`config.mk`:
```
export PLATFORM = ihp-sg13g2
export DESIGN_NAME = udp_rx
export DESIGN_NICKNAME = d
export VERILOG_FILES = /design/src/rtl/global_typs_pkg.sv /design/src/rtl/udp_rx_stats.sv /design/src/rtl/udp_rx.sv
export SDC_FILE = /design/constraint.sdc
export NUM_CORES = 1
export LEC_CHECK = 0
export BUFFER_PORTS_ARGS = -buffer_cell sg13g2_buf_2
export CORE_MARGIN = 20
export CORE_UTILIZATION = 60
export CTS_CLUSTER_DIAMETER = 100
export DETAILED_ROUTE_END_ITERATION = 7
export GPL_ROUTABILITY_DRIVEN = 0
export PLACE_DENSITY = 0.87
export RECOVER_POWER = 50
export SLEW_MARGIN = 0
export SYNTH_ARGS = -nofsm -noshare
export SYNTH_HDL_FRONTEND = slang
export SYNTH_SLANG_ARGS = --single-unit
```
`constraint.sdc`:
```
create_clock -name clk -period 13.9 [get_ports clk]
set_input_delay 2.78 -clock clk [delete_from_list [all_inputs] [get_ports clk]]
set_output_delay 2.78 -clock clk [all_outputs]
set_load 0.02 [all_outputs]
```
`src/rtl/global_typs_pkg.sv`:
```
// Shared constants, header record and FSM encoding for the UDP receive path.
package global_typs_pkg;

    localparam logic [7:0]  UDP_PROTO   = 8'd17;
    localparam logic [15:0] UDP_HDR_LEN = 16'd8;

    typedef struct packed {
        logic [31:0] src_ip;
        logic [15:0] src_port;
        logic [15:0] dst_port;
        logic [15:0] data_length;
    } udp_rx_hdr_t;

    typedef enum logic [1:0] {
        UDP_RX_IDLE,
        UDP_RX_HDR,
        UDP_RX_PAYLOAD,
        UDP_RX_DISCARD
    } udp_rx_state_t;

endpackage

```
`src/rtl/udp_rx_stats.sv`:
```
// Saturating receive statistics: accepted packets and dropped/errored packets.
module udp_rx_stats (
    input  logic        clk,
    input  logic        reset,
    input  logic        pkt_inc,
    input  logic        drop_inc,
    output logic [15:0] rx_pkt_cnt,
    output logic [15:0] rx_drop_cnt
);

    always_ff @(posedge clk or posedge reset) begin
        if (reset) begin
            rx_pkt_cnt  <= '0;
            rx_drop_cnt <= '0;
        end else begin
            if (pkt_inc && rx_pkt_cnt != 16'hFFFF)
                rx_pkt_cnt <= rx_pkt_cnt + 16'd1;
            if (drop_inc && rx_drop_cnt != 16'hFFFF)
                rx_drop_cnt <= rx_drop_cnt + 16'd1;
        end
    end

endmodule

```
`src/rtl/udp_rx.sv`:
```
// UDP receiver: parses the 8-byte UDP header from an IP payload stream and forwards the payload.
// Optional statistics counters are enabled with the UDP_RX_STATS_EN macro.
module udp_rx
    import global_typs_pkg::*;
#(
    parameter logic [15:0] PORT_FILTER = 16'h0000
) (
    input  logic          clk,
    input  logic          reset,
    input  logic          ip_rx_start,
    input  logic [7:0]    ip_rx_protocol,
    input  logic [31:0]   ip_rx_src_ip,
    input  logic          ip_rx_data_valid,
    input  logic [7:0]    ip_rx_data,
    input  logic          ip_rx_data_last,
    output logic          udp_rx_start,
    output logic [31:0]   udp_rx_src_ip,
    output logic [15:0]   udp_rx_src_port,
    output logic [15:0]   udp_rx_dst_port,
    output logic [15:0]   udp_rx_data_length,
    output logic          udp_rx_data_valid,
    output logic [7:0]    udp_rx_data,
    output logic          udp_rx_data_last,
    output logic          udp_rx_err,
    output udp_rx_state_t fsm_state
`ifdef UDP_RX_STATS_EN
    ,
    output logic [15:0]   rx_pkt_cnt,
    output logic [15:0]   rx_drop_cnt
`endif
);

    // Streams are valid-only: a byte transfers on every cycle its valid is high; no ready exists.
    udp_rx_state_t state, state_nxt;
    logic [2:0]    hdr_cnt;
    logic [31:0]   src_ip_q;
    logic [15:0]   src_port_q, dst_port_q, len_q, pay_cnt;
    udp_rx_hdr_t   hdr_out;
    logic          is_udp, abort, hdr_byte, hdr_done, pay_byte, pay_end;
    logic          len_short, len_empty, port_ok;
    logic          start_nxt, err_nxt, dv_nxt, dlast_nxt;

    assign is_udp    = ip_rx_protocol == UDP_PROTO;
    assign abort     = ip_rx_start && state != UDP_RX_IDLE;
    assign hdr_byte  = !ip_rx_start && state == UDP_RX_HDR && ip_rx_data_valid;
    assign hdr_done  = hdr_byte && hdr_cnt == 3'd7;
    assign pay_byte  = !ip_rx_start && state == UDP_RX_PAYLOAD && ip_rx_data_valid;
    assign pay_end   = pay_cnt == 16'd1;
    assign len_short = len_q < UDP_HDR_LEN;
    assign len_empty = len_q == UDP_HDR_LEN;
    assign port_ok   = PORT_FILTER == 16'h0000 || dst_port_q == PORT_FILTER;

    always_ff @(posedge clk or posedge reset) begin
        if (reset) state <= UDP_RX_IDLE;
        else       state <= state_nxt;
    end

    // A new datagram always wins, whatever state the previous one left us in.
    always_comb begin
        state_nxt = state;
        if (ip_rx_start) begin
            state_nxt = is_udp ? UDP_RX_HDR : UDP_RX_DISCARD;
        end else if (ip_rx_data_valid) begin
            case (state)
                UDP_RX_HDR: begin
                    if (hdr_cnt == 3'd7) begin
                        if (ip_rx_data_last)        state_nxt = UDP_RX_IDLE;
                        else if (len_short || !port_ok || len_empty)
                                                    state_nxt = UDP_RX_DISCARD;
                        else                        state_nxt = UDP_RX_PAYLOAD;
                    end else if (ip_rx_data_last) begin
                        state_nxt = UDP_RX_IDLE;
                    end
                end
                UDP_RX_PAYLOAD: begin
                    if (pay_end)              state_nxt = ip_rx_data_last ? UDP_RX_IDLE : UDP_RX_DISCARD;
                    else if (ip_rx_data_last) state_nxt = UDP_RX_IDLE;
                end
                UDP_RX_DISCARD: begin
                    if (ip_rx_data_last) state_nxt = UDP_RX_IDLE;
                end
                default: state_nxt = state;
            endcase
        end
    end

    // A byte arriving with an abort in PAYLOAD closes the open stream with a last beat.
    always_comb begin
        start_nxt = hdr_done && !len_short && port_ok;
        err_nxt   = abort
                 || (hdr_byte && ip_rx_data_last && hdr_cnt != 3'd7)
                 || (hdr_done && len_short)
                 || (start_nxt && ip_rx_data_last && !len_empty)
                 || (pay_byte && ip_rx_data_last && !pay_end);
        dv_nxt    = pay_byte || (abort && state == UDP_RX_PAYLOAD && ip_rx_data_valid);
        dlast_nxt = (pay_byte && (pay_end || ip_rx_data_last))
                 || (abort && state == UDP_RX_PAYLOAD && ip_rx_data_valid);
    end

    always_ff @(posedge clk or posedge reset) begin
        if (reset) begin
            hdr_cnt           <= '0;
            src_ip_q          <= '0;
            src_port_q        <= '0;
            dst_port_q        <= '0;
            len_q             <= '0;
            pay_cnt           <= '0;
            hdr_out           <= '0;
            udp_rx_start      <= 1'b0;
            udp_rx_err        <= 1'b0;
            udp_rx_data_valid <= 1'b0;
            udp_rx_data_last  <= 1'b0;
            udp_rx_data       <= '0;
        end else begin
            udp_rx_start      <= start_nxt;
            udp_rx_err        <= err_nxt;
            udp_rx_data_valid <= dv_nxt;
            udp_rx_data_last  <= dlast_nxt;
            if (dv_nxt)
                udp_rx_data <= ip_rx_data;
            if (ip_rx_start) begin
                src_ip_q <= ip_rx_src_ip;
                hdr_cnt  <= '0;
            end else if (hdr_byte) begin
                hdr_cnt <= hdr_cnt + 3'd1;
                case (hdr_cnt)
                    3'd0:    src_port_q[15:8] <= ip_rx_data;
                    3'd1:    src_port_q[7:0]  <= ip_rx_data;
                    3'd2:    dst_port_q[15:8] <= ip_rx_data;
                    3'd3:    dst_port_q[7:0]  <= ip_rx_data;
                    3'd4:    len_q[15:8]      <= ip_rx_data;
                    3'd5:    len_q[7:0]       <= ip_rx_data;
                    default: ;
                endcase
            end
            if (start_nxt) begin
                hdr_out.src_ip      <= src_ip_q;
                hdr_out.src_port    <= src_port_q;
                hdr_out.dst_port    <= dst_port_q;
                hdr_out.data_length <= len_q - UDP_HDR_LEN;
                pay_cnt             <= len_q - UDP_HDR_LEN;
            end else if (pay_byte) begin
                pay_cnt <= pay_cnt - 16'd1;
            end
        end
    end

    assign udp_rx_src_ip      = hdr_out.src_ip;
    assign udp_rx_src_port    = hdr_out.src_port;
    assign udp_rx_dst_port    = hdr_out.dst_port;
    assign udp_rx_data_length = hdr_out.data_length;
    assign fsm_state          = state;

`ifdef UDP_RX_STATS_EN
    logic drop_evt;
    // Re-entering DISCARD through a fresh start counts as a new drop.
    assign drop_evt = err_nxt
                   || (state_nxt == UDP_RX_DISCARD && (state != UDP_RX_DISCARD || ip_rx_start));

    udp_rx_stats u_stats (
        .clk         (clk),
        .reset       (reset),
        .pkt_inc     (start_nxt),
        .drop_inc    (drop_evt),
        .rx_pkt_cnt  (rx_pkt_cnt),
        .rx_drop_cnt (rx_drop_cnt)
    );
`endif

endmodule

```
Yosys cells after proc, flatten, opt, wreduce, memory -nomap -nowiden. Cells that the tools add are included.

Multiplexer cells: 14. Equality and inequality tests: 13. Add/subtract/negate cells: 3. Reduce and logical (&&, ||, !) cells: 42. Bitwise operators: 1. $lt $le $gt $ge: 1.

Operators with widths (count): 16-bit 2-to-1 mux (2); 3-bit AND reduction (6); 1-bit logical AND (17); 16-bit by 1-bit equality test with 1-bit output (second input constant) (1); 16-bit by 4-bit equality test with 1-bit output (second input constant) (1); 16-bit by 4-bit < comparator with 1-bit output (second input constant) (1); 2-bit 2-to-1 mux (8); 16-bit by 1-bit subtractor with 16-bit output (second input constant) (1); 16-bit by 4-bit subtractor with 16-bit output (second input constant) (1); 3-bit equality test (second input constant) (3); 8-bit by 5-bit equality test with 1-bit output (second input constant) (1); 1-bit logical OR (8); 2-bit nonzero test (4); 3-bit by 2-bit equality test with 1-bit output (second input constant) (2); 3-bit 2-to-1 mux (2); 2-bit one-hot mux with 3 select lines (1); 2-bit equality test (second input constant) (2); 1-bit logical NOT (4); 4-bit nonzero test (1); 3-bit by 1-bit adder with 3-bit output (second input constant) (1); 3-bit by 1-bit equality test with 1-bit output (second input constant) (1); 3-bit logical NOT (1); 3-bit != test (second input constant) (1); 2-bit by 1-bit equality test with 1-bit output (second input constant) (1); other kinds (3) (3).

Register bits after elaboration: 193. Output and inout port bits: 94.

Longest topological paths before layout. Gate-level depths: netlist of the first run.

Depth after elaboration: 9. Mapped depth: 10. Depth with buffers taken out: 6.

Worst setup path after synthesis of the first run. No wires, ideal clock.

Kind: input -> register. Start point: input ip_rx_start. End point: register pay_cnt[10]. Required time: 13.775 ns. Setup slack: 10.195 ns. Stages on the path: 9. Arrival: 3.580 ns. Cells stage by stage: buf_4 > nor2_2 > nand3_1 > a21o_2 > buf_16 > inv_16 > buf_16 > and3_1 > a21oi_1.

Word-level cells in the longest chain between the ends: 6.

Ends and longest elaborated chain: start: declaration (line udp_rx.sv:10) `input logic ip_rx_start,`; 1-bit logical NOT (*) (line udp_rx.sv:45, udp_rx.sv:47); 1-bit logical AND (2 in a row) (line udp_rx.sv:45) `assign hdr_byte = !ip_rx_start && state == UDP_RX_HDR && ip_rx_data_valid;`; 1-bit logical AND (line udp_rx.sv:46) `assign hdr_done = hdr_byte && hdr_cnt == 3'd7;`; 1-bit logical AND (line udp_rx.sv:89) `start_nxt = hdr_done && !len_short && port_ok;`; 16-bit 2-to-1 mux or 2-bit nonzero test (tied branches); end signal: assignment (line udp_rx.sv:141) `pay_cnt <= len_q - UDP_HDR_LEN;`; end signal: assignment (line udp_rx.sv:143) `pay_cnt <= pay_cnt - 16'd1;`; end: declaration (line udp_rx.sv:37) `logic [15:0] src_port_q, dst_port_q, len_q, pay_cnt;`.

Mark *: on every way between the ends. The rest lies on a longest branch, timed or not. A chain may end at the register's enable or synchronous reset.

Final worst setup path of the first run.
Start point: input ip_rx_data_valid. End point: register hdr_out, in the netlist udp_rx_src_ip[11].

Word-level cells in the longest chain between the ends: 3.

Ends and longest elaborated chain: start: declaration (line udp_rx.sv:13) `input logic ip_rx_data_valid,`; 1-bit logical AND (line udp_rx.sv:45); 1-bit logical AND (line udp_rx.sv:46); 1-bit logical AND (line udp_rx.sv:89); end: declaration (line udp_rx.sv:38) `udp_rx_hdr_t hdr_out;`.

Every way passes these cells.

==> results of run 1 <==
-- per-layer routing --
layer | track usage | vias up | routed length [um]
Metal5 | 0 | - | 11
Metal1 | - | 2609 | -
Metal4 | 0 | 4 | 373
Metal2 | 0.232 | 2535 | 14100
Metal3 | 0.154 | 96 | 12900
-- metrics by stage --
stage / setup slack (ns) / hold WS [ns]
after floorplan: 7.64 / 0.286
after global placement: 9.57 / 0.280
after detailed placement: 9.52 / 0.287
after CTS: 9.89 / 0.294
after global routing: 9.65 / 0.318
final: 9.71 / 0.290
-- tightest hold or removal path: cells and delay by family (launching register included) --
| family | cells | cell delay [ns] |
|---|---|---|
| flip-flops | 1 | 0.18 |
| buffers and inverters | 1 | 0.03 |
| AO/OA/AOI/OAI | 1 | 0.05 |
-- power breakdown --
group / internal (mW) / switching (mW)
clock: 0.342 / 0.167
combinational: 0.0348 / 0.0376
sequential: 0.797 / 0.0196
-- cells by family after synthesis --
family	Yosys count	synth area share
flops	193	0.631
mux	153	0.185
simple gates	107	0.0709
buf+inv	67	0.0665
compound gates	48	0.0303
xor+xnor	16	0.0155
-- cell usage in the layout (no fill, tap or decap), types with 7 or more instances in the layout --
cell type,instances
inv_1,25
nor3_1,17
dfrbpq_1,193
nor2_1,13
o21ai_1,15
nor4_1,8
xnor2_1,14
buf_1,149
and2_1,7
mux2_1,153
nand2_1,12
a21oi_1,28
buf_8,33
and3_1,7
nand4_1,11
buf_2,52
buf_16,16
-- final cells by class --
type / instances / share of cell area
Sequential cell: 193 / 0.550
Multi-Input combinational cell: 324 / 0.263
Timing Repair Buffer: 201 / 0.0903
Clock buffer: 49 / 0.0874
Inverter: 25 / 0.00960
Clock inverter: 1 / 0.000316
-- path summary, 6_finish.rpt --
kind,cells past startpoint,to,start,slack (ns)
max in group asynchronous,7,udp_rx_data_length[11],reset,9.95
worst max register to register,7,udp_rx_src_ip[11],len_q[12],11.82
worst min register to register,2,udp_rx_data_length[3],udp_rx_data_length[3],0.29
worst max-delay path,8,udp_rx_src_ip[11],ip_rx_data_valid,9.71
min in group asynchronous,2,udp_rx_src_ip[11],reset,2.76
worst min-delay path,2,udp_rx_data_length[3],udp_rx_data_length[3],0.29
-- flip-flops by register name, indices dropped and copies added, names as in the netlist, 3 cells and up --
name and flops:
udp_rx_src_port 16, src_port_q 16, udp_rx_src_ip 32, udp_rx_data 8
dst_port_q 16, src_ip_q 32, udp_rx_dst_port 16, pay_cnt 16
udp_rx_data_length 16, len_q 16, hdr_cnt 3
==> out/metrics.csv, run 1 <==
stage;metric;value;unit
global_route;grt_pass1_wl;41900;um
sta;tns;0;ns
global_route;track_usage;0.0944;
clock_network;h-tree-depth;5;
clock_network;cts_sinks;193;
global_route;grt_max_degree;17;
drt;wl;27400;um
sta;drv_fanout;1;
logic_synthesis;synth.top_cells.by_count;193 x dfrbpq_1, 153 x mux2_1, 28 x a21oi_1;
sta;finalCritPeriodShare;0.302;
final_layout;drive_gt1_frac;0.137;
placement;dpl-instance-area;0.0159;sq mm
logic_synthesis;syn_inst;584;
clock_network;cts.clk_slew.worst_paths;0.03;ns
drt;post_drt_via_cell_ratio;6.61;
clock_network;ctsResizeCount;0;
worst_setup_path;crit_family;buffers and inverters;
clock_network;clock_latency;0.38;ns
clock_network;cts_setup_buffers;0;
worst_setup_path;end_kind;flop;
floorplan;die_area;0.0392;sq mm
worst_setup_path;cp_common_cell;buf_1;
floorplan;start_util;0.614;
placement;io_buffers;146;
final_layout;fin_cells;793;
drt;drc;0;
clock_network;postCtsHoldBufs;0;
drt;drtPass1Iterations;4;
logic_synthesis;synth_seq_area_share;0.631;
worst_setup_path;crit_slowest_cell;a21o_1;
drt;vias;5244;
logic_synthesis;netlist_area;0.0150;sq mm
final_layout;multi_input_comb_area;0.00452;sq mm
final_layout;fin_nets;847;
sta;max_freq;239;MHz
outcome;violations;max-fanout violations;
worst_setup_path;critPathMaxStageDelay;0.31;ns
placement;dp_hpwl;20600;um
logic_synthesis;yosysWarnings;1;
worst_setup_path;critical_path_buf_inv_count;4;
floorplan;num_tap_cells;0;
power;p_per_area;81.2;mW/mm^2
min_path;min_path_type;flop to flop;
sta;tightest_slew;0.995;ns
sta;finalClockSkew;0.00597;ns
worst_setup_path;crit_path_start_kind;input pin;
sta;setup_violations;0;
floorplan;die_x;198;um
final_layout;seq_area;0.00945;sq mm
logic_synthesis;syn_nets;637;
sta;rsz0062_at_grt;false;
placement;place_inst;743;
clock_network;clockBufferDepth;3;
worst_setup_path;critical_path_required;14.15;ns
outcome;status;complete, but fails checks;
global_route;grt_pass1_vias;5593;
worst_setup_path;path_max_fanout;8;
final_layout;antenna_cells;0;
logic_synthesis;netlist.top_cell.by_area;dfrbpq_1;
power;totalPowerFinal;1.40;mW
final_layout;fillCellCount;1024;
logic_synthesis;synth_seq_cells;193;
logic_synthesis;synth_ff_type;dfrbpq_1;
clock_network;cts_tree;built;
sta;max_slew_margin;0.603;
worst_setup_path;arrival;4.45;ns
logic_synthesis;postSynthAreaPerCell;25.6;sq um
drt;drt_iter0_markers;237;
floorplan;ioPinCount;147;
logic_synthesis;synth.most_common_cell;dfrbpq_1;
final_layout;finalInstanceArea;0.0172;sq mm
worst_setup_path;path_class;input pin to flop;
drt;wl_per_cell;34.6;um
logic_synthesis;yosysTopAreaCellShare;0.631;
drt;antenna_left;0;
sta;drv_slew;0;
clock_network;root_buffer;buf_8;
logic_synthesis;yosys-top-cells-area;dfrbpq_1 63%, mux2_1 19%, buf_16 3.3%, a21oi_1 1.7%, xnor2_1 1.4%;
worst_setup_path;crit_chain;buf_1 -> and2_1 -> nand3_1 -> a21o_1 -> buf_1 -> buf_1 -> buf_1 -> mux2_1;
power;static-leakage-power;585;nW
sta;min_period;4.19;ns
floorplan;fp.dieH;198;um
global_route;antenna_found_initial;0;
final_layout;fin_util;0.705;
final_layout;area_growth;14.9;%
power;peakVddDrop;1690;uV
run;maxCapViolations;0;
floorplan;rows;41;
logic_synthesis;yosysUniqueCellTypes;34;
sta;finalHoldViolCount;0;
floorplan;fp.coreArea;0.0244;sq mm
global_route;grt_overflow_total;0;
clock_network;cts_made_buffers;49;
Note: power is estimated with default switching activity, not from simulation.
==> run 2: changes to the inputs <==
--- a/config.mk
+++ b/config.mk
@@ -7,11 +7,11 @@
 export LEC_CHECK = 0
 export BUFFER_PORTS_ARGS = -buffer_cell sg13g2_buf_2
 export CORE_MARGIN = 20
-export CORE_UTILIZATION = 60
+export CORE_UTILIZATION = 56
 export CTS_CLUSTER_DIAMETER = 100
 export DETAILED_ROUTE_END_ITERATION = 7
 export GPL_ROUTABILITY_DRIVEN = 0
-export PLACE_DENSITY = 0.87
+export PLACE_DENSITY = 0.82
 export RECOVER_POWER = 50
 export SLEW_MARGIN = 0
 export SYNTH_ARGS = -nofsm -noshare
==> constraint.sdc (replaced) <==
create_clock -name clk -period 4 [get_ports clk]
set_input_delay 0.8 -clock clk [delete_from_list [all_inputs] [get_ports clk]]
set_output_delay 0.8 -clock clk [all_outputs]
set_load 0.02 [all_outputs]
==> out/metrics.csv, run 2 (synthesis gave the netlist of run 1 again) <==
stage;metric;value;unit;change
outcome;status;complete, but fails checks;;unchanged
outcome;violations;max-fanout violations;;unchanged
worst_setup_path;crit_path_start_kind;input pin;;unchanged
final_layout;fin_nets;849;;was 847
floorplan;rows;42;;was 41
clock_network;clock_latency;0.37;ns;was 0.38 ns
drt;top_layer;Metal5;;unchanged
sta;max_freq;465;MHz;
sta;min_period;2.15;ns;
clock_network;postCtsHoldBufs;0;;unchanged
final_layout;fillCellCount;1088;;was 1024
power;totalPowerFinal;4.84;mW;was 1.40 mW
clock_network;h-tree-depth;5;;unchanged
worst_setup_path;critical_path_required;4.25;ns;was 14.15 ns
sta;max_slew_margin;0.584;;was 0.603
floorplan;start_util;0.578;;was 0.614
global_route;grt_overflow_total;0;;unchanged
sta;finalHoldViolCount;0;;unchanged
floorplan;fp.dieH;204;um;was 198 um
sta;finalClockSkew;0.00812;ns;was 0.00597 ns
drt;drt_iter0_markers;245;;was 237
floorplan;num_tap_cells;0;;unchanged
clock_network;clockBufferDepth;3;;unchanged
worst_setup_path;arrival;2.40;ns;was 4.45 ns
drt;drc;0;;unchanged
global_route;antenna_found_initial;0;;unchanged
worst_setup_path;path_max_fanout;8;;unchanged
final_layout;antenna_cells;0;;unchanged
floorplan;die_area;0.0414;sq mm;was 0.0392 sq mm
final_layout;drive_gt1_frac;0.187;;was 0.137
min_path;min_path_type;flop to flop;;unchanged
clock_network;cts_setup_buffers;0;;unchanged
clock_network;root_buffer;buf_8;;unchanged
sta;rsz0062_at_grt;false;;unchanged
drt;wl_per_cell;32.9;um;was 34.6 um
placement;io_buffers;146;;unchanged
drt;wl_metal2;12800;um;was 14100 um
drt;wl_metal4;656;um;was 373 um
drt;wl;26200;um;was 27400 um
final_layout;mostFrequentLayoutCell;dfrbpq_1;;unchanged
global_route;grt_pass1_vias;5499;;was 5593
power;p_per_area;280;mW/mm^2;was 81.2 mW/mm^2
sta;tightest_slew;1.04;ns;was 0.995 ns
global_route;grt_max_degree;17;;unchanged
sta;drv_slew;0;;unchanged
power;static-leakage-power;687;nW;was 585 nW
drt;drtPass1Iterations;4;;unchanged
placement;dp_hpwl;20000;um;was 20600 um
sta;drv_fanout;1;;unchanged
worst_setup_path;end_kind;flop;;unchanged
drt;antenna_left;0;;unchanged
final_layout;area_growth;15.5;%;was 14.9%
drt;vias;5051;;was 5244
sta;finalCritPeriodShare;0.538;;
floorplan;die_x;204;um;was 198 um
sta;setup_violations;0;;unchanged
clock_network;cts.clk_slew.worst_paths;0.03;ns;about the same
drt;post_drt_via_cell_ratio;6.35;;was 6.61
clock_network;ctsResizeCount;0;;unchanged
drt;metal3_length;12700;um;was 12900 um
worst_setup_path;path_class;input pin to flop;;unchanged
clock_network;cts_made_buffers;49;;unchanged
clock_network;cts_tree;built;;unchanged
floorplan;ioPinCount;147;;unchanged
global_route;track_usage;0.0836;;was 0.0944
final_layout;layout_common_cells;193 x dfrbpq_1, 153 x mux2_1, 111 x buf_1, 92 x buf_2, 33 x buf_8;;was 193 x dfrbpq_1, 153 x mux2_1, 149 x buf_1, 52 x buf_2, 33 x buf_8
floorplan;fp.coreArea;0.0259;sq mm;was 0.0244 sq mm
sta;tns;0;ns;unchanged
run;maxCapViolations;0;;unchanged
clock_network;cts_sinks;193;;unchanged
global_route;grt_pass1_wl;39700;um;was 41900 um
power;peakVddDrop;4250;uV;was 1690 uV
-- run 2: cell count changes in the layout (fill, tap and decap cells not counted), sizes merged --
cell  delta
buf      +2
-- run 2: critical path: stages --
cell,delay [ns]
buf_1,0.10
and2_1,0.14
nand3_1,0.09
a21o_1,0.27
buf_1,0.25
buf_1,0.25
buf_1,0.27
mux2_1,0.22
-- run 2: layout make-up --
class	instances	area, sq um	area share
Inverter	25	165	0.00955
Clock buffer	49	1500	0.0870
Clock inverter	1	5.44	0.000315
Sequential cell	193	9450	0.547
Multi-Input combinational cell	324	4520	0.261
Timing Repair Buffer	203	1640	0.0949
-- run 2: final timing paths --
check	startpoint	to	slack, ns	cells past startpoint
setup reg to reg	len_q[12]	udp_rx_src_ip[9]	1.97	7
hold reg to reg	udp_rx_data_length[3]	udp_rx_data_length[3]	0.28	2
hold / removal	udp_rx_data_length[3]	udp_rx_data_length[3]	0.28	2
min in group asynchronous	reset	udp_rx_src_port[0]	0.87	3
setup / recovery	ip_rx_data_valid	udp_rx_src_ip[9]	1.85	8
max in group asynchronous	reset	udp_rx_src_port[10]	2.27	7
-- run 2: metrics by stage --
step                      setup WS [ns]  utilization  hold WS (ns)  cells  area, sq um
after floorplan                    1.33            -         0.286    584        15000
final                              1.85        0.667         0.284    795        17300
after global placement             1.67        0.613         0.277    745        15900
after detailed placement           1.56        0.613         0.280    745        15900
after CTS                          1.95        0.671         0.288    795        17400
after global routing               1.79        0.667         0.300    795        17300
-- run 2: layer usage --
layer,GRT usage,vias to the layer above
Metal1,-,2613
Metal2,0.197,2334
Metal3,0.143,102
Metal4,0.000531,2
Metal5,0,-
-- run 2: report_power, final --
part / internal, mW / switching (mW)
Clock: 1.19 / 0.568
Sequential: 2.77 / 0.0639
Combinational: 0.121 / 0.127
Total: 4.08 / 0.759
==> run 3: changes to the inputs <==
--- a/config.mk
+++ b/config.mk
@@ -7,11 +7,11 @@
 export LEC_CHECK = 0
 export BUFFER_PORTS_ARGS = -buffer_cell sg13g2_buf_2
 export CORE_MARGIN = 20
-export CORE_UTILIZATION = 56
+export CORE_UTILIZATION = 50
 export CTS_CLUSTER_DIAMETER = 100
 export DETAILED_ROUTE_END_ITERATION = 7
 export GPL_ROUTABILITY_DRIVEN = 0
-export PLACE_DENSITY = 0.82
+export PLACE_DENSITY = 0.77
 export RECOVER_POWER = 50
 export SLEW_MARGIN = 0
 export SYNTH_ARGS = -nofsm -noshare
==> constraint.sdc (replaced) <==
create_clock -name clk -period 1.7 [get_ports clk]
set_input_delay 0.34 -clock clk [delete_from_list [all_inputs] [get_ports clk]]
set_output_delay 0.34 -clock clk [all_outputs]
set_load 0.02 [all_outputs]
==> out/metrics.csv, run 3 (synthesis gave the netlist of run 1 again) <==
stage;metric;value;unit;change
outcome;status;complete, but fails checks;;unchanged
outcome;violations;max-fanout violations;;unchanged
clock_network;ctsResizeCount;0;;unchanged
global_route;globalRoutemetal2Util;0.183;;was 0.197
drt;drt_iter0_markers;208;;was 245
worst_setup_path;arrival;1.75;ns;was 2.40 ns
final_layout;fillCellCount;1396;;was 1088
worst_setup_path;startpoint;len_q[12];;was ip_rx_data_valid
final_layout;area_growth;17.2;%;was 15.5%
sta;finalCritPeriodShare;0.885;;
worst_setup_path;critPathCapture;udp_rx_src_port[12];;was udp_rx_src_ip[9]
sta;finalHoldViolCount;0;;unchanged
floorplan;fp.coreArea;0.0294;sq mm;was 0.0259 sq mm
clock_network;cts_sinks;193;;unchanged
drt;antenna_left;0;;unchanged
placement;dp_hpwl;20600;um;was 20000 um
global_route;grt_overflow_total;0;;unchanged
worst_setup_path;r2r_cells;6;;was 7
floorplan;start_util;0.509;;was 0.578
global_route;grt_pass1_wl;40900;um;was 39700 um
worst_setup_path;critical_path_required;1.95;ns;was 4.25 ns
worst_setup_path;path_max_fanout;8;;unchanged
min_path;min_path_type;input pin to flop;;was flop to flop
final_layout;layout_common_cells;193 x dfrbpq_1, 153 x mux2_1, 123 x buf_2, 92 x buf_1, 36 x buf_8;;was 193 x dfrbpq_1, 153 x mux2_1, 111 x buf_1, 92 x buf_2, 33 x buf_8
global_route;metal3_usage;0.137;;was 0.143
sta;drv_fanout;1;;unchanged
power;static-leakage-power;884;nW;was 687 nW
final_layout;fin_nets;867;;was 849
global_route;grt_pass1_vias;5611;;was 5499
final_layout;drive_gt1_frac;0.230;;was 0.187
clock_network;clockBufferDepth;3;;unchanged
worst_setup_path;crit_path_start_kind;flop;;was input pin
global_route;grt_max_degree;17;;unchanged
clock_network;cts_made_buffers;49;;unchanged
floorplan;die_area;0.0454;sq mm;was 0.0414 sq mm
worst_setup_path;r2r_slack;0.20;ns;was 1.97 ns
power;p_per_area;649;mW/mm^2;was 280 mW/mm^2
worst_setup_path;end_kind;flop;;unchanged
sta;min_period;1.50;ns;
sta;finalClockSkew;0.00493;ns;was 0.00812 ns
drt;wl_per_cell;33.0;um;was 32.9 um
worst_setup_path;crit_slowest_cell;dfrbpq_1;;was a21o_1
placement;preCtsSetupSlack;0.172;ns;was 1.56 ns
floorplan;fp.dieH;213;um;was 204 um
floorplan;ioPinCount;147;;unchanged
final_layout;seq_area;0.00945;sq mm;unchanged
floorplan;num_tap_cells;0;;unchanged
global_route;use_metal4;0;;was 0.000531
sta;max_slew_margin;0.860;;was 0.584
clock_network;cts_tree;built;;unchanged
sta;layout_setup_ws;0.196;ns;was 1.85 ns
clock_network;postCtsHoldBufs;0;;unchanged
global_route;top_usage_layer;Metal2;;unchanged
placement;io_buffers;146;;unchanged
clock_network;cts.clk_slew.worst_paths;0.03;ns;about the same
clock_network;root_buffer;buf_8;;unchanged
worst_setup_path;reg2reg_to;udp_rx_src_port[12];;was udp_rx_src_ip[9]
global_route;antenna_found_initial;0;;unchanged
global_route;track_usage;0.0788;;was 0.0836
drt;vias;5151;;was 5051
sta;setup_violations;0;;unchanged
worst_setup_path;critPathMaxStageDelay;0.22;ns;was 0.27 ns
drt;post_drt_via_cell_ratio;6.34;;was 6.35
sta;tightest_slew;0.350;ns;was 1.04 ns
drt;drtPass1Iterations;4;;unchanged
power;peakVddDrop;10300;uV;was 4250 uV
worst_setup_path;timing.rr.start;len_q[12];;unchanged
clock_network;cts_setup_buffers;0;;unchanged
sta;drv_slew;0;;unchanged
worst_setup_path;crit_chain;nor3_1 -> and3_1 -> a21o_2 -> buf_4 -> buf_1 -> mux2_1;;was buf_1 -> and2_1 -> nand3_1 -> a21o_1 -> buf_1 -> buf_1 -> buf_1 -> mux2_1
clock_network;h-tree-depth;5;;unchanged
final_layout;multi_input_comb_area;0.00452;sq mm;about the same
floorplan;rows;45;;was 42
floorplan;die_x;213;um;was 204 um
run;maxCapViolations;0;;unchanged
final_layout;mostFrequentLayoutCell;dfrbpq_1;;unchanged
sta;max_freq;665;MHz;
sta;tns;0;ns;unchanged
final_layout;antenna_cells;0;;unchanged
drt;wl;26800;um;was 26200 um
worst_setup_path;path_class;flop to flop;;was input pin to flop
sta;holdWs;0.159;ns;was 0.284 ns
sta;rsz0062_at_grt;false;;unchanged
clock_network;clock_latency;0.37;ns;about the same
drt;drc;0;;unchanged
run 3: worst max-delay path, delay by kind of cell (launching register included):
family	cells	cell delay (ns)
and+or+nand+nor	2	0.41
muxes	1	0.21
AOI/OAI and AO/OA	1	0.17
DFF	1	0.22
buffers and inverters	2	0.36
run 3: worst min path at each step:
stage	start	end	slack [ns]	cells after the start
2_1_floorplan	len_q[2]	udp_rx_data_length[2]	0.29	2
3_3_place_gp	udp_rx_data_length[10]	udp_rx_data_length[10]	0.28	2
6_report	ip_rx_src_ip[24]	src_ip_q[24]	0.16	2
5_1_grt	ip_rx_src_ip[24]	src_ip_q[24]	0.13	2
4_1_cts	ip_rx_src_ip[24]	src_ip_q[24]	0.13	2
3_5_place_dp	udp_rx_data_length[10]	udp_rx_data_length[10]	0.28	2
run 3: final cells by class:
| class | instances | share of cell area |
|---|---|---|
| inverter | 25 | 0.00941 |
| multi-input combinational | 324 | 0.258 |
| sequential | 193 | 0.539 |
| clock inverter | 1 | 0.000310 |
| timing repair buffer | 221 | 0.108 |
| clock buffer | 49 | 0.0857 |
run 3: where the power goes:
group	switching (mW)	internal [mW]
clock	1.34	2.79
sequential	0.150	6.51
combinational	0.304	0.291
run 3: metrics by stage:
| step | total power, mW | cells | area [sq um] | utilization |
|---|---|---|---|---|
| 2_1_floorplan | 7.10 | 584 | 15000 | - |
| 3_3_place_gp | 7.28 | 763 | 16100 | 0.549 |
| 3_5_place_dp | 7.32 | 763 | 16100 | 0.549 |
| 4_1_cts | 11.4 | 813 | 17600 | 0.600 |
| 5_1_grt | 11.7 | 813 | 17600 | 0.597 |
| 6_report | 11.4 | 813 | 17600 | 0.597 |
run 3: layer usage:
| layer | up-vias | routed length, um |
|---|---|---|
| Metal5 | - | 0 |
| Metal3 | 67 | 13500 |
| Metal1 | 2658 | - |
| Metal4 | 0 | 316 |
| Metal2 | 2426 | 13000 |
